Note: the PDK is modified. The flow below ran on ASAP7 with modified .lib files, in which the cells' delays, pin capacitances and power were randomly rescaled. The results are therefore not those of the original ASAP7. The other PDK files (.lef, .gds, wire RC) are unchanged.

File: config.mk
export PLATFORM = asap7
export DESIGN_NAME = reg_dump_reader
export DESIGN_NICKNAME = d
export VERILOG_FILES = /design/src/rtl/reg_dump_reader.sv
export SDC_FILE = /design/constraint.sdc
export NUM_CORES = 1
export LEC_CHECK = 0
export BUFFER_PORTS_ARGS = -buffer_cell BUFx2_ASAP7_75t_R
export CAP_MARGIN = 15
export CELL_PAD_IN_SITES_DETAIL_PLACEMENT = 1
export CELL_PAD_IN_SITES_GLOBAL_PLACEMENT = 1
export CORE_MARGIN = 1
export CORE_UTILIZATION = 37
export CORNER = TC
export DETAILED_ROUTE_END_ITERATION = 8
export PLACE_DENSITY = 0.75
export REMOVE_ABC_BUFFERS = 1
export SLEW_MARGIN = 20
export SYNTH_ARGS = -nofsm -noshare
export SYNTH_HDL_FRONTEND = slang
export SYNTH_SLANG_ARGS = --single-unit
export TC_NLDM_LIB_FILES = /design/modified/asap7sc7p5t_AO_RVT_TT_nldm_211120.lib /design/modified/asap7sc7p5t_INVBUF_RVT_TT_nldm_220122.lib /design/modified/asap7sc7p5t_OA_RVT_TT_nldm_211120.lib /design/modified/asap7sc7p5t_SIMPLE_RVT_TT_nldm_211120.lib /design/modified/asap7sc7p5t_SEQ_RVT_TT_nldm_220123.lib
File: constraint.sdc
# times in ps, capacitances in fF
create_clock -name CLK -period 780 [get_ports CLK]
set_input_delay 78 -clock CLK [delete_from_list [all_inputs] [get_ports CLK]]
set_output_delay 78 -clock CLK [all_outputs]
set_load 1 [all_outputs]
File: src/rtl/reg_dump_reader.sv
// reg_dump_reader: walks the register file view port and streams every register over valid/ready.
// Define REG_DUMP_CHECKSUM_EN to append an XOR checksum word after the last register.
module reg_dump_reader #(
  parameter int ADDRESS_WIDTH = 5,
  parameter int DATA_WIDTH = 32
) (
  input  logic                     CLK,
  input  logic                     RST_N,
  input  logic                     start,
  input  logic                     abort,
  output logic [ADDRESS_WIDTH-1:0] view_addr,
  input  logic [DATA_WIDTH-1:0]    view_data,
  output logic                     out_valid,
  input  logic                     out_ready,
  output logic [DATA_WIDTH-1:0]    out_data,
  output logic [ADDRESS_WIDTH-1:0] out_index,
  output logic                     out_last,
  output logic                     busy,
  output logic                     done
);
`ifdef REG_DUMP_CHECKSUM_EN
  typedef enum logic [2:0] {IDLE, LOAD, SEND, CSUM, DONE} state_t;
  logic [DATA_WIDTH-1:0] acc;
`else
  typedef enum logic [1:0] {IDLE, LOAD, SEND, DONE} state_t;
`endif
  localparam logic [ADDRESS_WIDTH-1:0] MAX = '1;
  state_t state;
  logic [ADDRESS_WIDTH-1:0] addr;
  assign view_addr = addr;
  assign busy = state != IDLE;
  assign done = state == DONE;
  always_ff @(posedge CLK or negedge RST_N) begin
    if (!RST_N) begin
      state <= IDLE;
      addr <= '0;
      out_valid <= 1'b0;
      out_data <= '0;
      out_index <= '0;
      out_last <= 1'b0;
`ifdef REG_DUMP_CHECKSUM_EN
      acc <= '0;
`endif
    end else if (abort) begin
      state <= IDLE;
      out_valid <= 1'b0;
      out_last <= 1'b0;
    end else begin
      case (state)
        IDLE: if (start) begin
          addr <= '0;
`ifdef REG_DUMP_CHECKSUM_EN
          acc <= '0;
`endif
          state <= LOAD;
        end
        LOAD: begin
          out_data <= view_data;
          out_index <= addr;
          out_valid <= 1'b1;
`ifdef REG_DUMP_CHECKSUM_EN
          out_last <= 1'b0;
          acc <= acc ^ view_data;
`else
          out_last <= addr == MAX;
`endif
          state <= SEND;
        end
        SEND: if (out_ready) begin
          out_valid <= 1'b0;
          out_last <= 1'b0;
          addr <= addr == MAX ? addr : addr + 1'b1;
`ifdef REG_DUMP_CHECKSUM_EN
          state <= addr == MAX ? CSUM : LOAD;
`else
          state <= addr == MAX ? DONE : LOAD;
`endif
        end
`ifdef REG_DUMP_CHECKSUM_EN
        // first CSUM cycle loads the checksum word, later cycles wait for its handshake
        CSUM: if (!out_valid) begin
          out_data <= acc;
          out_index <= '0;
          out_last <= 1'b1;
          out_valid <= 1'b1;
        end else if (out_ready) begin
          out_valid <= 1'b0;
          out_last <= 1'b0;
          state <= DONE;
        end
`endif
        DONE: state <= IDLE;
        default: state <= IDLE;
      endcase
    end
  end
endmodule

File: asap7_excerpts/config.mk
# Some lines of asap7/config.mk
# A value set with ?= is a default, which the design's own settings replace.
export DONT_USE_CELLS          = *x1p*_ASAP7* *xp*_ASAP7*
export DONT_USE_CELLS          += SDF* ICG*
export PLACE_DENSITY ?= 0.60
export MIN_ROUTING_LAYER       ?= M2
export MIN_CLK_ROUTING_LAYER   ?= M4
export MAX_ROUTING_LAYER       ?= M7
File: asap7_excerpts/tech.lef
# Some lines of asap7/lef/asap7_tech_1x_201209.lef
LAYER M1
  TYPE ROUTING ;
  DIRECTION VERTICAL ;
  PITCH 0.036 ;
  WIDTH 0.018 ;
END M1
LAYER M2
  TYPE ROUTING ;
  DIRECTION HORIZONTAL ;
  WIDTH 0.018 ;
  PITCH 0.045 0.036 ;
END M2
LAYER M3
  TYPE ROUTING ;
  DIRECTION VERTICAL ;
  PITCH 0.036 ;
  WIDTH 0.018 ;
END M3
LAYER M4
  TYPE ROUTING ;
  DIRECTION HORIZONTAL ;
  PITCH 0.048 ;
  WIDTH 0.024 ;
END M4
LAYER M5
  TYPE ROUTING ;
  DIRECTION VERTICAL ;
  PITCH 0.048 ;
  WIDTH 0.024 ;
END M5
LAYER M6
  TYPE ROUTING ;
  DIRECTION HORIZONTAL ;
  PITCH 0.064 ;
  WIDTH 0.032 ;
END M6
LAYER M7
  TYPE ROUTING ;
  DIRECTION VERTICAL ;
  PITCH 0.064 ;
  WIDTH 0.032 ;
  TYPE ROUTING ;
  DIRECTION VERTICAL ;
END M7
# Some lines of asap7/lef/asap7sc7p5t_28_R_1x_220121a.lef
SITE asap7sc7p5t
  CLASS CORE ;
  SIZE 0.054 BY 0.270 ;
END asap7sc7p5t
File: asap7_excerpts/setRC.tcl
# Some lines of asap7/setRC.tcl
# kohm/um and fF/um, for estimates until the routed wires are extracted.
set_layer_rc -layer M2 -resistance 4.62311E-02 -capacitance 1.84542E-01
set_layer_rc -layer M3 -resistance 3.63251E-02 -capacitance 1.53955E-01
set_layer_rc -layer M4 -resistance 2.03083E-02 -capacitance 1.89434E-01
set_layer_rc -layer M5 -resistance 1.93005E-02 -capacitance 1.71593E-01
set_layer_rc -layer M6 -resistance 1.18619E-02 -capacitance 1.76146E-01
set_layer_rc -layer M7 -resistance 1.25311E-02 -capacitance 1.47030E-01
set_wire_rc -signal -resistance 3.23151E-02 -capacitance 1.73323E-01
set_wire_rc -clock -resistance 5.13971E-02 -capacitance 1.44549E-01
File: asap7_excerpts/modified/cells.lib
/* modified .lib (not the original values) */
/* An excerpt, not the whole library; the values are the modified ones that the flow read. Cells:
   for some kinds of gate, the type with the most instances after synthesis. It also covers part of
   the worst setup path after layout. Some of that path's arcs have their delay table, with only the
   index points near the path's slews and loads. Further tables are examples, with their first few
   index points only. Units and nominal conditions, the same in each file, are given once. Other
   cells, attributes and tables are omitted. */
/* /design/modified/asap7sc7p5t_AO_RVT_TT_nldm_211120.lib (modified) */
library (asap7sc7p5t_AO_RVT_TT_nldm_211120) {
  delay_model : table_lookup;
  capacitive_load_unit (1,ff);
  leakage_power_unit : "1pW";
  time_unit : "1ps";
  voltage_unit : "1V";
  nom_voltage : 0.7;
  lu_table_template (delay_template_7x7_x1) {
    variable_1 : input_net_transition;
    variable_2 : total_output_net_capacitance;
  }
  power_lut_template (power_template_7x7_x1) {
    variable_1 : input_transition_time;
    variable_2 : total_output_net_capacitance;
  }
  cell (AO21x1_ASAP7_75t_R) {
    area : 0.08748;
    leakage_power () {
      value : 110.413;
    }
    pin (Y) {
      direction : output;
      function : "(A1 * A2) + (B)";
      max_capacitance : 46.08;
      timing () {
        related_pin : "A1";
        timing_sense : positive_unate;
        timing_type : combinational;
        cell_rise (delay_template_7x7_x1) {
          index_1 ("5, 10, 20");
          index_2 ("0.72, 1.44, 2.88");
          values ( \
            "24.9062, 29.7946, 38.6774", \
            "26.5611, 31.4472, 40.3219", \
            "29.601, 34.4923, 43.385" \
          );
        }
      }
      internal_power () {
        related_pin : "B";
        when : "(!A1 * !A2)";
        rise_power (power_template_7x7_x1) {
          index_1 ("5, 10");
          index_2 ("0.72, 1.44, 2.88");
          values ( \
            "0.0788362, 0.0819983, 0.0845871", \
            "0.0755914, 0.0785749, 0.0812588" \
          );
        }
      }
    }
    pin (A1) {
      direction : input;
      capacitance : 0.4337;
    }
    pin (A2) {
      direction : input;
      capacitance : 0.444616;
    }
    pin (B) {
      direction : input;
      capacitance : 0.445175;
    }
  }
}
/* /design/modified/asap7sc7p5t_INVBUF_RVT_TT_nldm_220122.lib (modified) */
library (asap7sc7p5t_INVBUF_RVT_TT_nldm_211120) {
  lu_table_template (delay_template_7x7_x1) {
    variable_1 : input_net_transition;
    variable_2 : total_output_net_capacitance;
  }
  cell (BUFx2_ASAP7_75t_R) {
    area : 0.0729;
    leakage_power () {
      value : 129.605;
    }
    pin (Y) {
      direction : output;
      function : "A";
      max_capacitance : 92.16;
      timing () {
        related_pin : "A";
        timing_sense : positive_unate;
        timing_type : combinational;
        cell_fall (delay_template_7x7_x1) {
          index_1 ("40, 80");
          index_2 ("1.44, 2.88");
          values ( \
            "41.4717, 45.7876", \
            "53.6363, 58.2862" \
          );
        }
      }
    }
    pin (A) {
      direction : input;
      capacitance : 0.45948;
    }
  }
  cell (BUFx3_ASAP7_75t_R) {
    area : 0.08748;
    pin (Y) {
      direction : output;
      function : "A";
      max_capacitance : 92.16;
      timing () {
        related_pin : "A";
        timing_sense : positive_unate;
        timing_type : combinational;
        cell_rise (delay_template_7x7_x1) {
          index_1 ("10, 20, 40");
          index_2 ("23.04, 46.08");
          values ( \
            "64.3463, 106.185", \
            "68.6758, 110.519", \
            "76.1428, 117.786" \
          );
        }
      }
    }
    pin (A) {
      direction : input;
      capacitance : 0.541447;
    }
  }
  cell (INVx1_ASAP7_75t_R) {
    area : 0.04374;
    leakage_power () {
      value : 32.7416;
    }
    pin (Y) {
      direction : output;
      function : "!A";
      max_capacitance : 46.08;
      timing () {
        related_pin : "A";
        timing_sense : negative_unate;
        timing_type : combinational;
        cell_rise (delay_template_7x7_x1) {
          index_1 ("5, 10");
          index_2 ("0.72, 1.44");
          values ( \
            "8.28858, 11.8095", \
            "10.4392, 13.9391" \
          );
        }
      }
    }
    pin (A) {
      direction : input;
      capacitance : 0.526939;
    }
  }
}
/* /design/modified/asap7sc7p5t_OA_RVT_TT_nldm_211120.lib (modified) */
library (asap7sc7p5t_OA_RVT_TT_nldm_211120) {
  lu_table_template (delay_template_7x7_x1) {
    variable_1 : input_net_transition;
    variable_2 : total_output_net_capacitance;
  }
  cell (OA21x2_ASAP7_75t_R) {
    area : 0.10206;
    leakage_power () {
      value : 177.822;
    }
    pin (Y) {
      direction : output;
      function : "(A1 * B) + (A2 * B)";
      max_capacitance : 92.16;
      timing () {
        related_pin : "A1";
        timing_sense : positive_unate;
        timing_type : combinational;
        cell_rise (delay_template_7x7_x1) {
          index_1 ("5, 10");
          index_2 ("1.44, 2.88");
          values ( \
            "27.135, 31.8794", \
            "29.0916, 33.8327" \
          );
        }
      }
    }
    pin (A1) {
      direction : input;
      capacitance : 0.599059;
    }
    pin (A2) {
      direction : input;
      capacitance : 0.631682;
    }
    pin (B) {
      direction : input;
      capacitance : 0.618466;
    }
  }
}
/* /design/modified/asap7sc7p5t_SIMPLE_RVT_TT_nldm_211120.lib (modified) */
library (asap7sc7p5t_SIMPLE_RVT_TT_nldm_211120) {
  lu_table_template (delay_template_7x7_x1) {
    variable_1 : input_net_transition;
    variable_2 : total_output_net_capacitance;
  }
  power_lut_template (power_template_7x7_x1) {
    variable_1 : input_transition_time;
    variable_2 : total_output_net_capacitance;
  }
  cell (AND4x1_ASAP7_75t_R) {
    area : 0.10206;
    leakage_power () {
      value : 52.5128;
    }
    pin (Y) {
      direction : output;
      function : "(A * B * C * D)";
      max_capacitance : 46.08;
      timing () {
        related_pin : "A";
        timing_sense : positive_unate;
        timing_type : combinational;
        cell_rise (delay_template_7x7_x1) {
          index_1 ("5, 10, 20");
          index_2 ("0.72, 1.44, 2.88");
          values ( \
            "26.6804, 30.8593, 37.9311", \
            "27.8239, 32.0386, 39.0582", \
            "30.4712, 34.6457, 41.6934" \
          );
        }
      }
      internal_power () {
        related_pin : "D";
        rise_power (power_template_7x7_x1) {
          index_1 ("5, 10");
          index_2 ("0.72, 1.44");
          values ( \
            "0.0870284, 0.0901097", \
            "0.0842788, 0.0872742" \
          );
        }
      }
    }
    pin (A) {
      direction : input;
      capacitance : 0.517319;
    }
    pin (B) {
      direction : input;
      capacitance : 0.480693;
    }
    pin (C) {
      direction : input;
      capacitance : 0.477894;
    }
    pin (D) {
      direction : input;
      capacitance : 0.493968;
    }
  }
  cell (NAND2x1_ASAP7_75t_R) {
    area : 0.08748;
    leakage_power () {
      value : 87.5861;
    }
    pin (Y) {
      direction : output;
      function : "(!A) + (!B)";
      max_capacitance : 46.08;
      timing () {
        related_pin : "A";
        timing_sense : negative_unate;
        timing_type : combinational;
        cell_rise (delay_template_7x7_x1) {
          index_1 ("5, 10");
          index_2 ("0.72, 1.44, 2.88");
          values ( \
            "11.9337, 15.3425, 21.9912", \
            "13.9064, 17.4271, 24.0536" \
          );
        }
      }
    }
    pin (A) {
      direction : input;
      capacitance : 0.752539;
    }
    pin (B) {
      direction : input;
      capacitance : 0.752652;
    }
  }
  cell (NOR2x1_ASAP7_75t_R) {
    area : 0.08748;
    leakage_power () {
      value : 84.5247;
    }
    pin (Y) {
      direction : output;
      function : "(!A * !B)";
      max_capacitance : 46.08;
      timing () {
        related_pin : "B";
        timing_sense : negative_unate;
        timing_type : combinational;
        cell_fall (delay_template_7x7_x1) {
          index_1 ("80, 160");
          index_2 ("0.72, 1.44, 2.88");
          values ( \
            "29.8788, 38.4215, 51.9545", \
            "39.9233, 51.5801, 69.9917" \
          );
        }
      }
    }
    pin (A) {
      direction : input;
      capacitance : 1.08147;
    }
    pin (B) {
      direction : input;
      capacitance : 1.09855;
    }
  }
  cell (OR4x1_ASAP7_75t_R) {
    area : 0.10206;
    leakage_power () {
      value : 107.481;
    }
    pin (Y) {
      direction : output;
      function : "(A) + (B) + (C) + (D)";
      max_capacitance : 46.08;
      timing () {
        related_pin : "A";
        timing_sense : positive_unate;
        timing_type : combinational;
        cell_rise (delay_template_7x7_x1) {
          index_1 ("5, 10, 20");
          index_2 ("0.72, 1.44");
          values ( \
            "14.7112, 18.0528", \
            "16.5586, 19.8844", \
            "19.7359, 23.0636" \
          );
        }
      }
    }
    pin (A) {
      direction : input;
      capacitance : 0.470978;
    }
    pin (B) {
      direction : input;
      capacitance : 0.435965;
    }
    pin (C) {
      direction : input;
      capacitance : 0.432744;
    }
    pin (D) {
      direction : input;
      capacitance : 0.448113;
    }
  }
  cell (TIEHIx1_ASAP7_75t_R) {
    area : 0.04374;
    leakage_power () {
      value : 0.885601;
    }
    pin (H) {
      direction : output;
      function : "1";
    }
  }
}
/* /design/modified/asap7sc7p5t_SEQ_RVT_TT_nldm_220123.lib (modified) */
library (asap7sc7p5t_SEQ_RVT_TT_nldm_220123) {
  lu_table_template (delay_template_7x7) {
    variable_1 : input_net_transition;
    variable_2 : total_output_net_capacitance;
  }
  power_lut_template (passive_power_template_7x1) {
    variable_1 : input_transition_time;
  }
  cell (DFFASRHQNx1_ASAP7_75t_R) {
    area : 0.37908;
    leakage_power () {
      value : 352.037;
    }
    pin (QN) {
      direction : output;
      function : "IQN";
      max_capacitance : 46.08;
      timing () {
        related_pin : "CLK";
        timing_sense : non_unate;
        timing_type : rising_edge;
        cell_rise (delay_template_7x7) {
          index_1 ("40, 80, 160");
          index_2 ("0.72, 1.44, 2.88, 5.76");
          values ( \
            "87.3427, 94.6554, 106.692, 126.583", \
            "98.4737, 105.798, 117.834, 137.725", \
            "113.634, 120.934, 132.97, 152.864" \
          );
        }
      }
    }
    pin (CLK) {
      direction : input;
      capacitance : 0.356432;
      internal_power () {
        when : "(!D * !RESETN * !SETN * !QN)";
        rise_power (passive_power_template_7x1) {
          index_1 ("5, 10, 20");
          values ( \
            "0.18691, 0.184876, 0.18146" \
          );
        }
      }
    }
    pin (D) {
      direction : input;
      capacitance : 0.432493;
    }
    pin (RESETN) {
      direction : input;
      capacitance : 0.569638;
    }
    pin (SETN) {
      direction : input;
      capacitance : 0.831176;
    }
    ff (IQN,IQNN) {
      clear : "!SETN";
      clocked_on : "CLK";
      next_state : "!D";
      preset : "!RESETN";
    }
  }
}
The following results are with the modified .lib, not the original.
Word level (Yosys, flattened, before mapping)
Cells that the tools add are included. Widths: inputs -> output; s select.

Bits in registers: 46. Latch bits: 0. Memory bits (writable): 0. Memory bits (read-only): 0. Output and inout port bits: 46. Memories kept: 0.

Add/subtract/negate cells: 1. Multiply operators: 0. Div/mod/pow operators: 0. Order comparisons: 0. Eq/ne operators: 9. Shifts and indexed selects: 0. Multiplexer cells: 14. Bitwise operators: 1. Reductions and logical operators: 8.

Operators with widths (count): $mux 5 (3); $pmux 5 s2 (1); $mux 2 (4); $pmux 2 s4 (1); $ne 2x2->1 const B (3); $ne 3x3->1 const B (2); $reduce_and 2->1 (3); $add 5x1->5 const B (1); $eq 5x5->1 const B (1); $reduce_and 5->1 (1); $eq 2x2->1 const B (2); $pmux 1 s2 (2); $reduce_bool 2->1 (2); $mux 1 (3); $reduce_bool 3->1 (1); $eq 2x1->1 const B (1); $logic_not 2->1 (1); $not 1->1 (1).

Depth between registers and ports, before layout
Depth in word-level cells: 5. Mapped depth: 5. Mapped depth without buffers: 4.

Worst setup path before layout
OpenSTA, ideal clock, no wires.

Kind: register -> register. Start point: reg state[1]. End point: reg out_index[1]. Setup time: 28.3 ps. Data arrival time: 255.6 ps. Required time: 751.7 ps. Path slack: 496.1 ps. Cell stages (with the launch flop): 6. Period minus slack after synthesis: 283.9 ps. Path through: DFFASRHQNx1 > INVx2 > OR3x1 > BUFx6f > NAND2x1 > OA21x2.

Word-level cells in the longest chain between the ends: 2.

Ends and longest elaborated chain: start, declared (line 28) `state_t state;`; start signal, assigned (line 76) `state <= addr == MAX ? DONE : LOAD;`; $eq 2x1->1 (line 49) `case (state)`; $reduce_and 2->1 (no source line); end signal, assigned (line 59) `out_index <= addr;`; end, declared (line 16) `output logic [ADDRESS_WIDTH-1:0] out_index,`.

Every way passes these cells. A chain may end at the register's enable or synchronous reset.

Final worst setup path
Start point: reg state[1]. End point: out done.

Word-level cells in the longest chain between the ends: 1.

Ends and longest elaborated chain: $eq 2x2->1 (line 32) `assign done = state == DONE;`; end, declared (line 19) `output logic done`.

Every way passes these cells.

Use of the excerpt's cells after synthesis
Instances and area: INVx1 (count 48, total area 2.100 µm²); DFFASRHQNx1 (count 46, total area 17.438 µm²); AO21x1 (count 35, total area 3.062 µm²); AND4x1 (count 33, total area 3.368 µm²); NAND2x1 (count 11, total area 0.962 µm²); OA21x2 (count 8, total area 0.816 µm²); BUFx2 (count 7, total area 0.510 µm²); OR4x1 (count 5, total area 0.510 µm²); BUFx3 (count 4, total area 0.350 µm²); NOR2x1 (count 4, total area 0.350 µm²); TIEHIx1 (count 1, total area 0.044 µm²); other types (15) (count 25, total area 3.018 µm²); all cells (count 227, total area 32.528 µm²).

Slew, load and delay along the final worst setup path
Extracted parasitics: loads include the wires, and delays are computed at the effective capacitance, not at the whole load.

Kind: register -> output. Clock arrival at the launching flip-flop: 73.5 ps.

Arcs: DFFASRHQNx1 (timing arc CLK->QN, edges rise->rise, input wire delay 0.0 ps, input transition 50.8 ps, load capacitance 1.63 fF, arc delay 99.2 ps, output arrival 172.7 ps); BUFx3 (timing arc A->Y, edges rise->rise, input wire delay 0.1 ps, input transition 39.6 ps, load capacitance 27.35 fF, arc delay 82.1 ps, output arrival 254.9 ps); NOR2x1 (timing arc B->Y, edges rise->fall, input wire delay 2.8 ps, input transition 122.3 ps, load capacitance 0.61 fF, arc delay 33.7 ps, output arrival 291.3 ps); BUFx2 (timing arc A->Y, edges fall->fall, input wire delay 0.0 ps, input transition 42.1 ps, load capacitance 1.22 fF, arc delay 41.4 ps, output arrival 332.8 ps).

Data arrival time: 332.9 ps. Required time: 702.0 ps. Path slack: 369.1 ps.

The following results are with the modified .lib, not the original.
==> impl_results.md <==
- Number of gates resized after CTS: 0
- Starting density of the core: 0.3793
- GRT Util Overall: 0.07104
- Arrival time worst endpoint: ~330 ps
- Outcome: finished clean
- Vias: 2,508
- Syn Area/Cell: between 0.1 and 0.15 µm²
- Commonest cells after routing, fill and taps aside: BUFx2, INVx1, DFFASRHQNx1, TIEHIx1, AO21x1
- CTS tree: done
- Worst slack, placed: 371.2 ps
- Least-Margin Pin Slew: 224.8 ps
- Clock slew at reported path FFs: 51 ps
- WL per Instance: about 1.8 µm
- Post-Synthesis Cells: 227
- Number of global-route vias before repair: 2,447
- CP max FO: 40
- Min Tclk post-route: 410.9 ps
- Final WS setup: 369.1 ps
- Slew Limit Headroom: 0.2974
- Largest stage delay on the critical path: 99 ps
- Hold_ws: 15.66 ps
- CTS Buf Count: 5
- Core box area: between 80 and 90 µm²
- Register bit total from synthesis: 46
- Worst-Skew Late Latency: 74 ps
- HPWL after detailed placement: 516.2 µm
- # hold bufs at CTS: 0
- Fin nets: 385
- Cell Chain, Critical Path: BUFx3, NOR2x1, BUFx2
- Worst setup EP type: output pin
- # diodes: 0
- Iter 0 DRT Violations: 101
- Root Buffer: BUFx2
- Clock Skews: 6.628 ps
- Die Span X: 11.38 µm
- I/O Pins: 83
- GRT overflow: 0
- GP Congestion: around 0.51
- FMAX: 2434 MHz
- Clock sink count: 46
- Drt via density: roughly 6
- Fin. Hold Viols: 0
- Largest delay contributor family on the critical path: buffers and inverters
- First-pass GRT wire length: 1157 µm
- Crit path from: state[1]
- Final Max Tran Viols: 0
- Area growth, synth to finish: 29.13%
- Std-Cell Rows: 34
- Port Buffers: 82
- Setup TNS: 0 ps
- Setup violators final: 0
- RSZ-0062 raised after global routing: no
- Max-cap viol count: 0
- Critical hold path startpoint: abort
- Pin count of the biggest net entering global routing: 47
- Commonest non-fill, non-tap cell in the layout: BUFx2
- Share of cells above drive strength 1: 0.3152
- Slowest cell on crit path: DFFASRHQNx1
- Multi-input logic area: 11.12 µm²
- Reg2Reg Launch Point: state[0]
- CTS Buffer Depth: 2
- Hold Path Class: input pin to register
- Final wirelength: 737 µm
- Power per cell area: 4010 mW/mm²
- Tcrit/Tclk final: 0.5268
- Critical Path RT: 702 ps
- Post-detailed-route count of antenna-violating nets: 0
- Post-CTS Setup Inserts: 0
- Design Power: 0.1684 mW
- Die ar.: 129.4 µm²
- CTS HTree Levels: 2
- Critical path class: register to output pin
- YS warnings: 1
- Die height: 11.38 µm
- Max VDD drop: about 0.9 mV
- Sequential area share after synthesis: 0.5361
- Netlist Area Pre-Place: 32.53 µm²
- Drt drc: 0
- Fill cells: 639
- Post-synthesis cell type count: 26
- Storage cell area: roughly 17 µm²
- Setup crit start kind: register
- Initial DRT Pass Iterations: 3
- Pleak: 25.78 nW
- Buf/Inv on CP: 2
-- registers in the layout, summed over array words and instances (netlist names) --
name and cells:
view_addr 5, out_index 5, out_valid 1, out_data 32, out_last 1, state 2
-- per-layer routing --
metal  track usage  up-vias  routed length [µm]
M6               0        0                   0
M5         0.03179        0                  59
M3          0.1369      128                 331
M4         0.02747       59                  66
M7               0        -                   0
M2          0.1539     1373                 279
M1               -      948                   -
-- per-stage QoR --
step / std cells / util / cell area [µm²]
global route: 417 / 0.4898 / 42.01
global placement: 407 / 0.4765 / 40.87
CTS: 415 / 0.4864 / 41.71
finish: 417 / 0.4898 / 42.01
detailed placement: 407 / 0.4767 / 40.88
floorplan: 255 / - / 32.73
-- worst reg2reg max path, stage delays in order (launching register included) --
cell and delay (ps):
DFFASRHQNx1 144, OR3x1 101, BUFx3 85, NAND2x1 30, OA21x2 31
-- power breakdown --
group | switching [mW] | internal (mW)
sequential | 0.00920 | 0.0579
clock | 0.0195 | 0.0165
combinational | 0.0312 | 0.0342
-- cell usage after synthesis (all sizes together) --
library cell  instances  area [µm²]
AND2                  1     0.08748
AND3                  2      0.1750
AND4                 33       3.368
AO21                 35       3.062
AO221                 1      0.1458
AOI21                 2      0.2333
AOI211                1      0.1750
AOI22                 1      0.1458
BUF                  17       1.764
DFFASRHQN            46       17.44
INV                  49       2.158
NAND2                11      0.9623
NOR2                  5      0.4957
NOR3                  1      0.1604
OA21                  8      0.8165
OA211                 2      0.2333
OAI21                 1      0.1166
OR2                   2      0.1750
OR3                   3      0.2624
OR4                   5      0.5103
TIEHI                 1     0.04374
-- final cells by class --
type	count	area share
Tie cell	46	0.04790
Multi-Input combinational cell	114	0.2648
Tap cell	68	0.04721
Inverter	49	0.05172
Timing Repair Buffer	86	0.1534
Clock inverter	1	0.002083
Sequential cell	46	0.4151
Clock buffer	7	0.01770
-- cells by family (layout without fill, tap and decap cells) --
kind of cell           Yosys count  in the layout  synth area share
AND/OR/NAND/NOR                 63             63            0.1905
AO/OA/AOI/OAI                   51             51            0.1515
other                            1             46          0.001345
flip-flops                      46             46            0.5361
buffers and inverters           66            143            0.1206
-- path summary, 6_finish.rpt --
kind | endpoint | slack (ps) | cells after the start
max | done | 369 | 3
min | state[1] | 16 | 2
max reg2reg | out_index[4] | 369 | 4
min reg2reg | out_index[3] | 92 | 2
max in group asynchronous | view_addr[1] | 703 | 1
min in group asynchronous | out_data[3] | 30 | 1
Power figures use the tool's default switching activity.
